`src/rtl/muldiv_unit.sv`:
```
// muldiv_unit: iterative RV32M/RV64M multiply/divide with fixed XLEN+2 cycle latency.
module muldiv_unit #(
   parameter int XLEN = 32,
   parameter int RD_W = 5
) (
   input  logic            clk,
   input  logic            rstb,
   input  logic            Ex_MdStart,
   input  logic [2:0]      Ex_MdOp,
   input  logic [XLEN-1:0] Ex_MdA,
   input  logic [XLEN-1:0] Ex_MdB,
   input  logic [RD_W-1:0] Ex_MdRd,
   input  logic            Ex_MdFlush,
   output logic            Md_Busy,
   output logic            Md_Done,
   output logic [XLEN-1:0] Md_Result,
   output logic [RD_W-1:0] Md_Rd
);
   localparam int CW = $clog2(XLEN);
   typedef enum logic [1:0] {IDLE, CALC, FIX, DONE} stateType;
   stateType state, nextState;
   logic [2:0] op;
   logic [RD_W-1:0] rd;
   logic [XLEN-1:0] aMag, bMag, quot, rem, aMagIn, bMagIn, remNext, quotFix, remFix, result;
   logic [2*XLEN-1:0] prod, prodFix;
   logic [XLEN:0] mulSum, remShift;
   logic [CW-1:0] cnt;
   logic negA, negB, negAIn, negBIn, signA, signB, accept, lastStep, geq;
   assign signA = Ex_MdOp[2] ? !Ex_MdOp[0] : (Ex_MdOp[1:0] == 2'b01 || Ex_MdOp[1:0] == 2'b10);
   assign signB = Ex_MdOp[2] ? !Ex_MdOp[0] : (Ex_MdOp[1:0] == 2'b01);
   assign negAIn = signA && Ex_MdA[XLEN-1];
   assign negBIn = signB && Ex_MdB[XLEN-1];
   assign aMagIn = negAIn ? -Ex_MdA : Ex_MdA;
   assign bMagIn = negBIn ? -Ex_MdB : Ex_MdB;
   assign accept = Ex_MdStart && !Ex_MdFlush && (state == IDLE || state == DONE);
   assign lastStep = cnt == CW'(XLEN - 1);
   assign Md_Busy = state == CALC || state == FIX;
   assign Md_Done = state == DONE;
   always_ff @(posedge clk) begin
      if (rstb) state <= IDLE;
      else state <= nextState;
   end
   always_comb begin
      nextState = state;
      if (Ex_MdFlush) nextState = IDLE;
      else if (accept) nextState = CALC;
      else if (state == CALC) nextState = lastStep ? FIX : CALC;
      else if (state == FIX) nextState = DONE;
      else if (state == DONE) nextState = IDLE;
   end
   // Both datapaths step every CALC cycle; FIX picks the one the op needs.
   always_comb begin
      mulSum = {1'b0, prod[2*XLEN-1:XLEN]} + (prod[0] ? {1'b0, aMag} : '0);
      remShift = {rem, quot[XLEN-1]};
      geq = remShift >= {1'b0, bMag};
      remNext = geq ? remShift[XLEN-1:0] - bMag : remShift[XLEN-1:0];
      prodFix = (negA ^ negB) ? -prod : prod;
      quotFix = (bMag == '0) ? '1 : ((negA ^ negB) ? -quot : quot);
      remFix = negA ? -rem : rem;
      result = (op == 3'b000) ? prodFix[XLEN-1:0] : !op[2] ? prodFix[2*XLEN-1:XLEN] : !op[1] ? quotFix : remFix;
   end
   always_ff @(posedge clk) begin
      if (rstb) begin
         op <= '0;
         rd <= '0;
         aMag <= '0;
         bMag <= '0;
         negA <= 1'b0;
         negB <= 1'b0;
         cnt <= '0;
         prod <= '0;
         rem <= '0;
         quot <= '0;
         Md_Result <= '0;
         Md_Rd <= '0;
      end else if (accept) begin
         op <= Ex_MdOp;
         rd <= Ex_MdRd;
         aMag <= aMagIn;
         bMag <= bMagIn;
         negA <= negAIn;
         negB <= negBIn;
         cnt <= '0;
         prod <= {{XLEN{1'b0}}, bMagIn};
         rem <= '0;
         quot <= aMagIn;
      end else if (state == CALC) begin
         cnt <= cnt + CW'(1);
         prod <= {mulSum, prod[XLEN-1:1]};
         rem <= remNext;
         quot <= {quot[XLEN-2:0], geq};
      end else if (state == FIX && !Ex_MdFlush) begin
         Md_Result <= result;
         Md_Rd <= rd;
      end
   end
endmodule

```
`config.mk`:
```
export PLATFORM = ihp-sg13g2
export DESIGN_NAME = muldiv_unit
export DESIGN_NICKNAME = d
export VERILOG_FILES = /design/src/rtl/muldiv_unit.sv
export SDC_FILE = /design/constraint.sdc
export NUM_CORES = 1
export LEC_CHECK = 0
export ABC_AREA = 1
export BUFFER_PORTS_ARGS = -buffer_cell sg13g2_buf_4
export CORE_MARGIN = 20
export CORE_UTILIZATION = 45
export CTS_CLUSTER_SIZE = 7
export DETAILED_ROUTE_END_ITERATION = 8
export GPL_ROUTABILITY_DRIVEN = 0
export GPL_TIMING_DRIVEN = 0
export SLEW_MARGIN = 5
export SYNTH_ARGS = -nofsm -noshare
export SYNTH_HDL_FRONTEND = slang
export SYNTH_SLANG_ARGS = --single-unit
```
`constraint.sdc`:
```
create_clock -name clk -period 5.12 [get_ports clk]
set_input_delay 0 -clock clk [delete_from_list [all_inputs] [get_ports clk]]
set_output_delay 0 -clock clk [all_outputs]
set_load 0.02 [all_outputs]
```
==> run_results.csv, run 1 <==
group,metric,value,unit
setup_path,critPathCaptureType,"flop",
cts,cts_made_buffers,45,
drt,drc,0,
sta,relSlewSlack,81.1,%
setup_path,slowest_stage,"nor3_1",
cts,cts_tree,"done",
floorplanning,die_y,312,um
setup_path,r2r_cells,34,
drt,avgRoutedWirePerCell,32.7,um
cts,path_clk_slew,0.02,ns
placement,dpl.cell_count,3214,
global_route,grt_pass1_vias,19800,
cells_and_area,fin_cells,3311,
cts,cts_sinks,246,
worst_hold_path,hold-path-cell-count,4,
synthesis,ys_seq_area_share,36.1,%
worst_hold_path,hold_path_class,"input pin to flop",
sta,hold_ws,0.0296,ns
setup_path,cp_common_cell,"nor2_2",
power_and_ir_drop,peakVddDrop,10.3,mV
run_status,status,"finished, final reports clean",
global_route,grt_overflow_total,0,
floorplanning,die-width,312,um
cells_and_area,final_area,40700,um^2
synthesis,synthCells,2716,
cells_and_area,drive_above_1_share,7.37,%
placement,dp_hpwl,90600,um
floorplanning,io_pins,115,
sta,max_freq,216,MHz
global_route,grt_max_degree,9,
cts,clk_latency,0.33,ns
cells_and_area,antenna_cells,0,
drt,dr.pass1.iters,5,
synthesis,syn_area,33400,um^2
cts,post_cts_resized,0,
global_route,grt_use_total,14.2,%
sta,setup_viol,0,
setup_path,critical_path_class,"flop to flop",
global_route,grt_pass1_wl,154000,um
power_and_ir_drop,power_density,137,nW/um^2
drt,vias,21100,
synthesis,synth_cell_types,34,
cells_and_area,syn2layout_area_growth,21.7,%
floorplanning,tapCellCount,0,
drt,via_per_inst,6.37,
drt,drtIter0Drc,1742,
sta,worstMarginPinSlew,0.474,ns
floorplanning,initial_core_util,45.7,%
sta,hold_viol,0,
sta,drv_fanout,0,
setup_path,worst_ep_arrival_time,4.82,ns
synthesis,ys_ff_latch,246,
setup_path,critPathMaxStageDelay,0.39,ns
cts,cts_max_level,3,
setup_path,start_kind,"flop",
cts,cts-root-buf,"buf_8",
cells_and_area,fin_nets,3383,
power_and_ir_drop,power,5.59,mW
global_route,grt_use_metal2,30.7,%
cells_and_area,fillers,4302,
global_route,use_metal4,1.31,%
run,max_cap_viol_count,0,
synthesis,syn_avg_cell_area,12.3,um^2
cts,cts_max_path_buffers,3,
drt,ant_nets,0,
floorplanning,core,73000,um^2
placement,placed_area,37800,um^2
global_route,top_usage_layer,"Metal2",
sta,min_period,4.63,ns
sta,fin_skew,0.0160,ns
global_route,grt_use_metal3,24.7,%
sta,finalSetupTns,0,ns
sta,report.final.slew_viol_count,0,
power_and_ir_drop,leakage,2210,nW
synthesis,ys_warn_count,1,
placement,port_buffers,111,
floorplanning,rows,71,
sta,rsz0062_at_grt,"false",
setup_path,cp.required,5.31,ns
sta,finalCritPeriodShare,90.4,%
drt,wirelength,108000,um
floorplanning,dieArea,97600,um^2
global_route,antenna_found_initial,0,
setup_path,crit_fanout,8,
flip-flops by register name, summed over array words and instances, names as in the netlist:
signal / flops
Md_Rd: 5
Md_Result: 32
aMag: 32
bMag: 32
cnt: 5
negA: 1
negB: 1
op: 3
prod: 64
quot: 32
rd: 5
rem: 32
state: 2
where the power goes:
part           internal, mW  switching (mW)
Combinational         0.296           0.593
Sequential             2.71          0.0324
Clock                  1.29           0.671
Total                  4.29            1.30
kinds of logic (layout without fill, tap and decap cells):
kind of cell / after synthesis / count (layout) / share of synthesized area, %
other: 1 / 246 / 0.0217
flip-flops: 246 / 246 / 36.1
buffers and inverters: 500 / 850 / 9.93
XOR/XNOR: 125 / 125 / 5.43
AO/OA/AOI/OAI: 756 / 756 / 21.4
AND/OR/NAND/NOR: 1087 / 1087 / 27.1
multiplexers: 1 / 1 / 0.0543
synthesized netlist by cell type:
cell type	n	area [um^2]
nand2_1	427	3100
a21oi_1	398	3610
o21ai_1	296	2690
inv_1	251	1370
dfrbpq_1	246	12100
nor2_1	221	1600
buf_1	211	1530
nand3_1	173	1570
xnor2_1	93	1350
nand2b_1	52	472
nor3_1	49	445
a221oi_1	47	682
nand4_1	41	446
nand3b_1	33	419
xor2_1	32	464
nor2b_1	29	263
nand2_2	22	240
buf_2	17	154
nor2_2	12	131
nor4_1	11	120
buf_4	10	145
a22oi_1	9	97.6
inv_2	9	65.3
nor3_2	7	114
and3_1	5	63.5
a21o_1	4	50.8
a21oi_2	2	29.0
and2_1	2	18.1
nor2b_2	2	25.4
buf_16	1	45.4
inv_4	1	10.9
mux2_1	1	18.1
or2_1	1	9.07
tiehi	1	7.26
critical path: cells and delay by family, from the launching register on:
kind | cells | cell delay, ns
and+or+nand+nor | 28 | 3.72
AOI/OAI and AO/OA | 1 | 0.11
buffers and inverters | 5 | 0.47
DFF | 1 | 0.20
worst paths after layout:
path	startpoint	to	slack, ns
worst min register to register	rd[0]$_SDFFE_PP0P_	Md_Rd[0]$_SDFFE_PP0P_	0.29
worst max register to register	prod[0]$_SDFFE_PP0P_	Md_Result[30]$_SDFFE_PP0P_	0.49
worst max-delay path	prod[0]$_SDFFE_PP0P_	Md_Result[30]$_SDFFE_PP0P_	0.49
worst min-delay path	Ex_MdB[27]	prod[27]$_SDFFE_PP0P_	0.03
layer usage:
metal | wire (um) | share of wire [%]
Metal2 | 45800 | 42
Metal5 | 1790 | 1.7
Metal3 | 51400 | 47
Metal4 | 9300 | 8.6
cells in the final DEF (no fill, tap or decap), types with 32 or more instances in the layout:
cell type | synthesis | layout
a21oi_1 | 398 | 398
a221oi_1 | 47 | 47
buf_1 | 211 | 353
buf_16 | 1 | 42
buf_4 | 10 | 121
dfrbpq_1 | 246 | 246
dlygate4sd3_1 | 0 | 46
inv_1 | 251 | 252
nand2_1 | 427 | 427
nand2b_1 | 52 | 52
nand3_1 | 173 | 173
nand3b_1 | 33 | 33
nand4_1 | 41 | 41
nor2_1 | 221 | 221
nor3_1 | 49 | 49
o21ai_1 | 296 | 296
tiehi | 1 | 246
xnor2_1 | 93 | 93
xor2_1 | 32 | 32
timing repair:
action,4_1_cts,5_1_grt
endpoints found under the hold margin,73,0
setup buffers,0,0
hold buffers,46,0
endpoints found under the setup margin,0,0
cell type report:
cell class                      instances  area [um^2]  area share, %
Clock buffer                           50         2070           5.10
Multi-Input combinational cell       1969        18000           44.3
Clock inverter                          1         5.44         0.0134
Sequential cell                       246        12100           29.6
Timing Repair Buffer                  299         3390           8.35
Tie cell                              246         1790           4.39
Buffer                                239         1880           4.62
Inverter                              261         1440           3.55
through the flow:
stage	setup WS, ns	utilization (%)
after floorplan	1.96	-
after global routing	0.194	55.7
after CTS	0.668	55.7
after global placement	0.965	50.4
final	0.491	55.7
after detailed placement	0.717	51.8
Power figures use the tool's default switching activity.
==> inputs of run 2 (changes only) <==
--- a/config.mk
+++ b/config.mk
@@ -13,6 +13,8 @@
 export DETAILED_ROUTE_END_ITERATION = 8
 export GPL_ROUTABILITY_DRIVEN = 0
 export GPL_TIMING_DRIVEN = 0
+export RECOVER_POWER = 100
+export SKIP_LAST_GASP = 1
 export SLEW_MARGIN = 5
 export SYNTH_ARGS = -nofsm -noshare
 export SYNTH_HDL_FRONTEND = slang
==> run 2 against run 1 <==
  * Power about the same
  * Wire length is 0.13% higher
  * First-iteration DRC count up 0.92%
  * Combinational power hardly changed
  * Maximum frequency shrank 3.3%
  * Worst hold slack improved by 0.00058 ns
  * Cell area shrank 0.81%
  * Non-clock buffer count stayed put
  * Critical path depth shrank 1
  * Via count about the same
  * Core utilization shrank 0.45 points
  * Worst setup slack worse by 0.16 ns
==> run_results.csv, run 2 (same netlist as run 1, synthesis figures left out) <==
group,metric,value,unit
run_status,status,"finished, final reports clean",
setup_path,r2r_cells,33,
sta,min_period,4.79,ns
drt,vias,21100,
sta,finalSetupTns,0,ns
floorplanning,rows,71,
worst_hold_path,min_to,"prod[27]$_SDFFE_PP0P_",
setup_path,crit_fanout,8,
sta,finalCritPeriodShare,93.5,%
floorplanning,tapCellCount,0,
global_route,grt_max_degree,9,
sta,worstMarginPinSlew,0.520,ns
cells_and_area,largest_register_ffs,64,
cells_and_area,largest_register,"prod",
cts,cts_max_path_buffers,3,
run,max_cap_viol_count,0,
floorplanning,die_y,312,um
power_and_ir_drop,pwr-share-seq,49.0,%
cells_and_area,final_common_cell,"nand2_1",
placement,dp_hpwl,90600,um
cts,cts-root-buf,"buf_8",
power_and_ir_drop,power_density,139,nW/um^2
cells_and_area,antenna_cells,0,
cts,cts_tree,"done",
drt,drc,0,
drt,wl_metal2,46100,um
sta,hold_ws,0.0302,ns
global_route,grt_overflow_total,0,
setup_path,cp.required,5.31,ns
setup_path,critPathCaptureType,"flop",
drt,ant_nets,0,
sta,hold_viol,0,
placement,port_buffers,111,
cells_and_area,mostFrequentLayoutCells,"nand2_1, a21oi_1, buf_1, o21ai_1, inv_1",
setup_path,cp.depth,33,
sta,drv_fanout,0,
sta,relSlewSlack,79.3,%
power_and_ir_drop,peakVddDrop,10.3,mV
floorplanning,dieArea,97600,um^2
cts,holdBufCountCts,46,
worst_hold_path,hold-path-cell-count,4,
worst_hold_path,hold_path_class,"input pin to flop",
cts,cts_max_level,3,
sta,fin_skew,0.0154,ns
sta,setup_viol,0,
cts,post_cts_resized,0,
cells_and_area,post-route-util,55.2,%
cells_and_area,drive_above_1_share,5.92,%
global_route,antenna_found_initial,0,
sta,report.final.slew_viol_count,0,
cts,path_clk_slew,0.02,ns
floorplanning,core,73000,um^2
setup_path,worst_ep_arrival_time,4.97,ns
setup_path,critPathBufInv,5,
drt,avgRoutedWirePerCell,32.7,um
drt,drtIter0Drc,1758,
drt,wl_metal3,51500,um
drt,via_per_inst,6.37,
setup_path,critPathMaxStageDelay,0.44,ns
setup_path,r2r_slack,0.33,ns
cells_and_area,fillers,4329,
floorplanning,io_pins,115,
floorplanning,die-width,312,um
cells_and_area,syn2layout_area_growth,20.7,%
drt,dr.pass1.iters,5,
floorplanning,initial_core_util,45.7,%
setup_path,start_kind,"flop",
global_route,grt_pass1_vias,19800,
setup_path,r2r_end,"Md_Result[21]$_SDFFE_PP0P_",
cts,clk_latency,0.33,ns
power_and_ir_drop,p_int,4.29,mW
drt,top_layer,"Metal5",
cells_and_area,fin_nets,3383,
sta,rsz0062_at_grt,"false",
cts,cts_setup_buffers,0,
setup_path,rr_startpoint,"prod[0]$_SDFFE_PP0P_",
power_and_ir_drop,leakage,2220,nW
global_route,grt_pass1_wl,154000,um
global_route,grt_use_total,14.2,%
drt,wirelength,108000,um
power_and_ir_drop,switching_share,23.2,%
power_and_ir_drop,clkPwrFrac,35.1,%
power_and_ir_drop,p_sw,1.30,mW
setup_path,slowest_stage,"nor3_1",
drt,wl_metal4,8970,um
setup_path,path_delay_family,"simple AND/OR/NAND/NOR gates",
sta,max_freq,209,MHz
power_and_ir_drop,pwr-share-comb,15.9,%
cts,cts_sinks,246,
worst_hold_path,min-delay-start,"Ex_MdB[27]",
setup_path,critical_path_class,"flop to flop",
cts,cts_made_buffers,45,
-- run 2: cell types whose count changed in the layout (fill, tap and decap cells not counted) --
cell           before  now
dlygate4sd2_1       0    1
nor3_2              7    3
nand2_1           427  428
nand2_2            22   21
nor2_1            221  223
nor3_1             49   53
buf_1             353  393
buf_4             121   80
nor2_2             12   10
-- run 2: routing by layer --
| layer | vias up | GRT usage [%] |
|---|---|---|
| Metal1 | 10200 | - |
| Metal3 | 1109 | 24.7 |
| Metal2 | 9726 | 30.7 |
| Metal4 | 94 | 1.31 |
| Metal5 | - | 0.538 |
-- run 2: worst max-delay path by stage --
| stage | startpoint | endpoint |
|---|---|---|
| 5_1_grt | prod[0]$_SDFFE_PP0P_ | Md_Result[30]$_SDFFE_PP0P_ |
| 3_5_place_dp | prod[0]$_SDFFE_PP0P_ | Md_Result[30]$_SDFFE_PP0P_ |
| 2_1_floorplan | prod[0]$_SDFFE_PP0P_ | Md_Result[29]$_SDFFE_PP0P_ |
| 6_report | prod[0]$_SDFFE_PP0P_ | Md_Result[21]$_SDFFE_PP0P_ |
| 4_1_cts | prod[0]$_SDFFE_PP0P_ | Md_Result[30]$_SDFFE_PP0P_ |
| 3_3_place_gp | prod[0]$_SDFFE_PP0P_ | Md_Result[30]$_SDFFE_PP0P_ |
-- run 2: through the flow --
step           area, um^2  worst slack [ns]  power, mW  cells
6_report            40300             0.335       5.59   3311
2_1_floorplan       35200              1.96       3.28   2961
3_3_place_gp        36800             0.965       3.53   3072
3_5_place_dp        37800             0.717       3.60   3214
4_1_cts             40700             0.668       5.55   3311
5_1_grt             40300             0.101       5.73   3311
-- run 2: layout make-up --
cell class                      count  area [um^2]  share of cell area, %
Inverter                          261         1440                   3.58
Multi-Input combinational cell   1969        18000                   44.6
Clock buffer                       50         2070                   5.14
Tie cell                          246         1790                   4.43
Sequential cell                   246        12100                   29.9
Buffer                            239         1870                   4.63
Timing Repair Buffer              299         3110                   7.71
Clock inverter                      1         5.44                 0.0135
-- run 2: worst min-delay path: cells and delay by family --
family / cells / cell delay (ns)
buffers and inverters: 1 / 0.07
AOI/OAI and AO/OA: 3 / 0.24
-- run 2: power groups by stage --
stage	combinational, mW	sequential (mW)	clock, mW
2_1_floorplan	0.533	2.75	0
3_3_place_gp	0.773	2.76	0
3_5_place_dp	0.836	2.76	0
4_1_cts	0.862	2.74	1.95
5_1_grt	0.966	2.74	2.02
6_report	0.890	2.74	1.96
==> inputs of run 3 (changes only) <==
--- a/config.mk
+++ b/config.mk
@@ -8,11 +8,12 @@
 export ABC_AREA = 1
 export BUFFER_PORTS_ARGS = -buffer_cell sg13g2_buf_4
 export CORE_MARGIN = 20
-export CORE_UTILIZATION = 45
+export CORE_UTILIZATION = 65
 export CTS_CLUSTER_SIZE = 7
 export DETAILED_ROUTE_END_ITERATION = 8
 export GPL_ROUTABILITY_DRIVEN = 0
 export GPL_TIMING_DRIVEN = 0
+export PLACE_DENSITY = 0.86
 export RECOVER_POWER = 100
 export SKIP_LAST_GASP = 1
 export SLEW_MARGIN = 5
==> constraint.sdc (replaced) <==
create_clock -name clk -period 5.79 [get_ports clk]
set_input_delay 0 -clock clk [delete_from_list [all_inputs] [get_ports clk]]
set_output_delay 0 -clock clk [all_outputs]
set_load 0.02 [all_outputs]
==> run 3 against run 2 <==
  * Clock skew decreased by 0.0062 ns
  * Global-route usage increased by 4.6 points
  * Wire length decreased by 3.5%
  * Cell area decreased by 0.63%
  * Power decreased by 12%
  * Non-clock buffer count decreased by 12
  * Die area decreased by 27%
  * Critical path type unchanged
  * Core utilization increased by 24 points
  * Critical path depth decreased by 1
  * Combinational power decreased by 12%
  * Cell count decreased by 0.36%
==> run_results.csv, run 3 (same netlist as run 1, synthesis figures left out) <==
group,metric,value,unit
cts,cts_max_level,3,
floorplanning,initial_core_util,66.2,%
setup_path,r2r_end,"Md_Result[24]$_SDFFE_PP0P_",
cells_and_area,largest_register,"prod",
cells_and_area,largest_register_ffs,64,
cts,cts_setup_buffers,0,
global_route,grt_pass1_vias,20400,
cells_and_area,antenna_cells,0,
drt,via_per_inst,6.72,
global_route,grt_use_total,18.8,%
cts,post_cts_resized,0,
cts,cts_max_path_buffers,3,
cts,cts_tree,"done",
sta,worstMarginPinSlew,0.455,ns
drt,dr.pass1.iters,5,
global_route,grt_overflow_total,0,
sta,finalSetupTns,0,ns
setup_path,startpoint,"prod[0]$_SDFFE_PP0P_",
cells_and_area,drive_above_1_share,5.73,%
setup_path,crit_end,"Md_Result[24]$_SDFFE_PP0P_",
run_status,status,"finished, final reports clean",
sta,report.final.slew_viol_count,0,
sta,rsz0062_at_grt,"false",
global_route,grt_pass1_wl,153000,um
setup_path,critPathCaptureType,"flop",
worst_hold_path,hold_path_class,"input pin to flop",
drt,ant_nets,0,
setup_path,slowest_stage,"nor3_1",
cells_and_area,mostFrequentLayoutCells,"nand2_1, a21oi_1, buf_1, o21ai_1, inv_1",
cells_and_area,fillers,2263,
setup_path,cp_common_cell,"nand2_2",
power_and_ir_drop,power_density,123,nW/um^2
setup_path,crit_fanout,8,
drt,drtIter0Drc,2140,
run,max_cap_viol_count,0,
setup_path,critPathMaxStageDelay,0.35,ns
setup_path,rr_startpoint,"prod[0]$_SDFFE_PP0P_",
cts,clk_latency,0.31,ns
setup_path,cp.required,5.96,ns
setup_path,r2r_slack,0.81,ns
sta,hold_viol,0,
sta,setup_viol,0,
setup_path,start_kind,"flop",
sta,relSlewSlack,81.9,%
drt,vias,22200,
floorplanning,core,50400,um^2
drt,wl_metal2,42100,um
setup_path,critical_path_class,"flop to flop",
sta,finalCritPeriodShare,86.0,%
global_route,antenna_found_initial,0,
sta,drv_fanout,0,
floorplanning,tapCellCount,0,
cts,path_clk_slew,0.03,ns
setup_path,worst_ep_arrival_time,5.15,ns
floorplanning,die-width,267,um
worst_hold_path,hold-path-cell-count,3,
cts,cts-root-buf,"buf_8",
setup_path,r2r_cells,32,
power_and_ir_drop,leakage,879,nW
drt,wirelength,105000,um
sta,hold_ws,0.0175,ns
placement,dp_hpwl,84600,um
cts,cts_sinks,246,
drt,avgRoutedWirePerCell,31.7,um
sta,min_period,4.98,ns
floorplanning,die_y,267,um
global_route,grt_max_degree,9,
sta,fin_skew,0.00920,ns
drt,wl_metal3,45800,um
floorplanning,dieArea,71100,um^2
drt,drc,0,
cells_and_area,fin_nets,3371,
drt,wl_metal4,13900,um
cells_and_area,final_common_cell,"nand2_1",
placement,port_buffers,111,
sta,max_freq,201,MHz
power_and_ir_drop,peakVddDrop,7.71,mV
cts,cts_made_buffers,45,
floorplanning,rows,59,
cells_and_area,syn2layout_area_growth,20.0,%
floorplanning,io_pins,115,
run 3: report_power, final:
| group | internal [mW] | total, mW | switching, mW |
|---|---|---|---|
| sequential | 2.39 | 2.42 | 0.0286 |
| clock | 1.14 | 1.72 | 0.579 |
| combinational | 0.256 | 0.782 | 0.525 |
| total | 3.79 | 4.92 | 1.13 |
run 3: worst min-delay path by stage:
| stage | to | slack, ns | startpoint |
|---|---|---|---|
| floorplan | state[0]$_SDFFE_PP0P_ | 0.06 | Ex_MdFlush |
| detailed placement | state[0]$_SDFFE_PP0P_ | 0.15 | Ex_MdFlush |
| finish | quot[14]$_SDFFE_PP0P_ | 0.02 | Ex_MdA[14] |
| global placement | state[0]$_SDFFE_PP0P_ | 0.15 | Ex_MdFlush |
| CTS | bMag[7]$_SDFFE_PP0P_ | 0.0007 | Ex_MdB[7] |
| global route | aMag[14]$_SDFFE_PP0P_ | 0.007 | Ex_MdA[14] |
run 3: layer usage:
metal	vias up	track usage, %	share of wire [%]
Metal4	173	2.99	13
Metal5	-	0.991	2.7
Metal2	9937	42.7	40
Metal3	1929	30.0	44
Metal1	10100	-	-
run 3: per-stage QoR:
step	power, mW	setup slack [ns]	area [um^2]	std cells	util [%]
finish	4.92	0.813	40100	3299	79.5
global route	5.03	0.501	40100	3299	79.5
CTS	4.87	1.51	40400	3298	80.2
detailed placement	3.16	1.57	37800	3214	75.0
global placement	3.10	1.89	36800	3072	73.0
floorplan	2.90	2.63	35200	2961	-
run 3: final cells by class:
class | count | area (um^2) | area share (%)
flip-flops and latches | 246 | 12100 | 30.1
plain buffers | 239 | 1840 | 4.59
clock buffers | 50 | 2070 | 5.17
tie cells | 246 | 1790 | 4.46
repair buffers | 287 | 2910 | 7.27
inverters | 261 | 1440 | 3.60
clock inverters | 1 | 5.44 | 0.0136
multi-input cells | 1969 | 18000 | 44.8
run 3: worst max-delay path, delay by kind of cell (launching register included):
family,cells,cell delay [ns]
and+or+nand+nor,25,3.83
buffers and inverters,4,0.46
AOI/OAI and AO/OA,2,0.21
DFF,1,0.16
xor gates and xnor gates,1,0.15
run 3: what timing repair did:
action / CTS / global route
hold endpoints to repair: 48 / 1
hold buffers: 33 / 1
endpoints found under the setup margin: 0 / 0
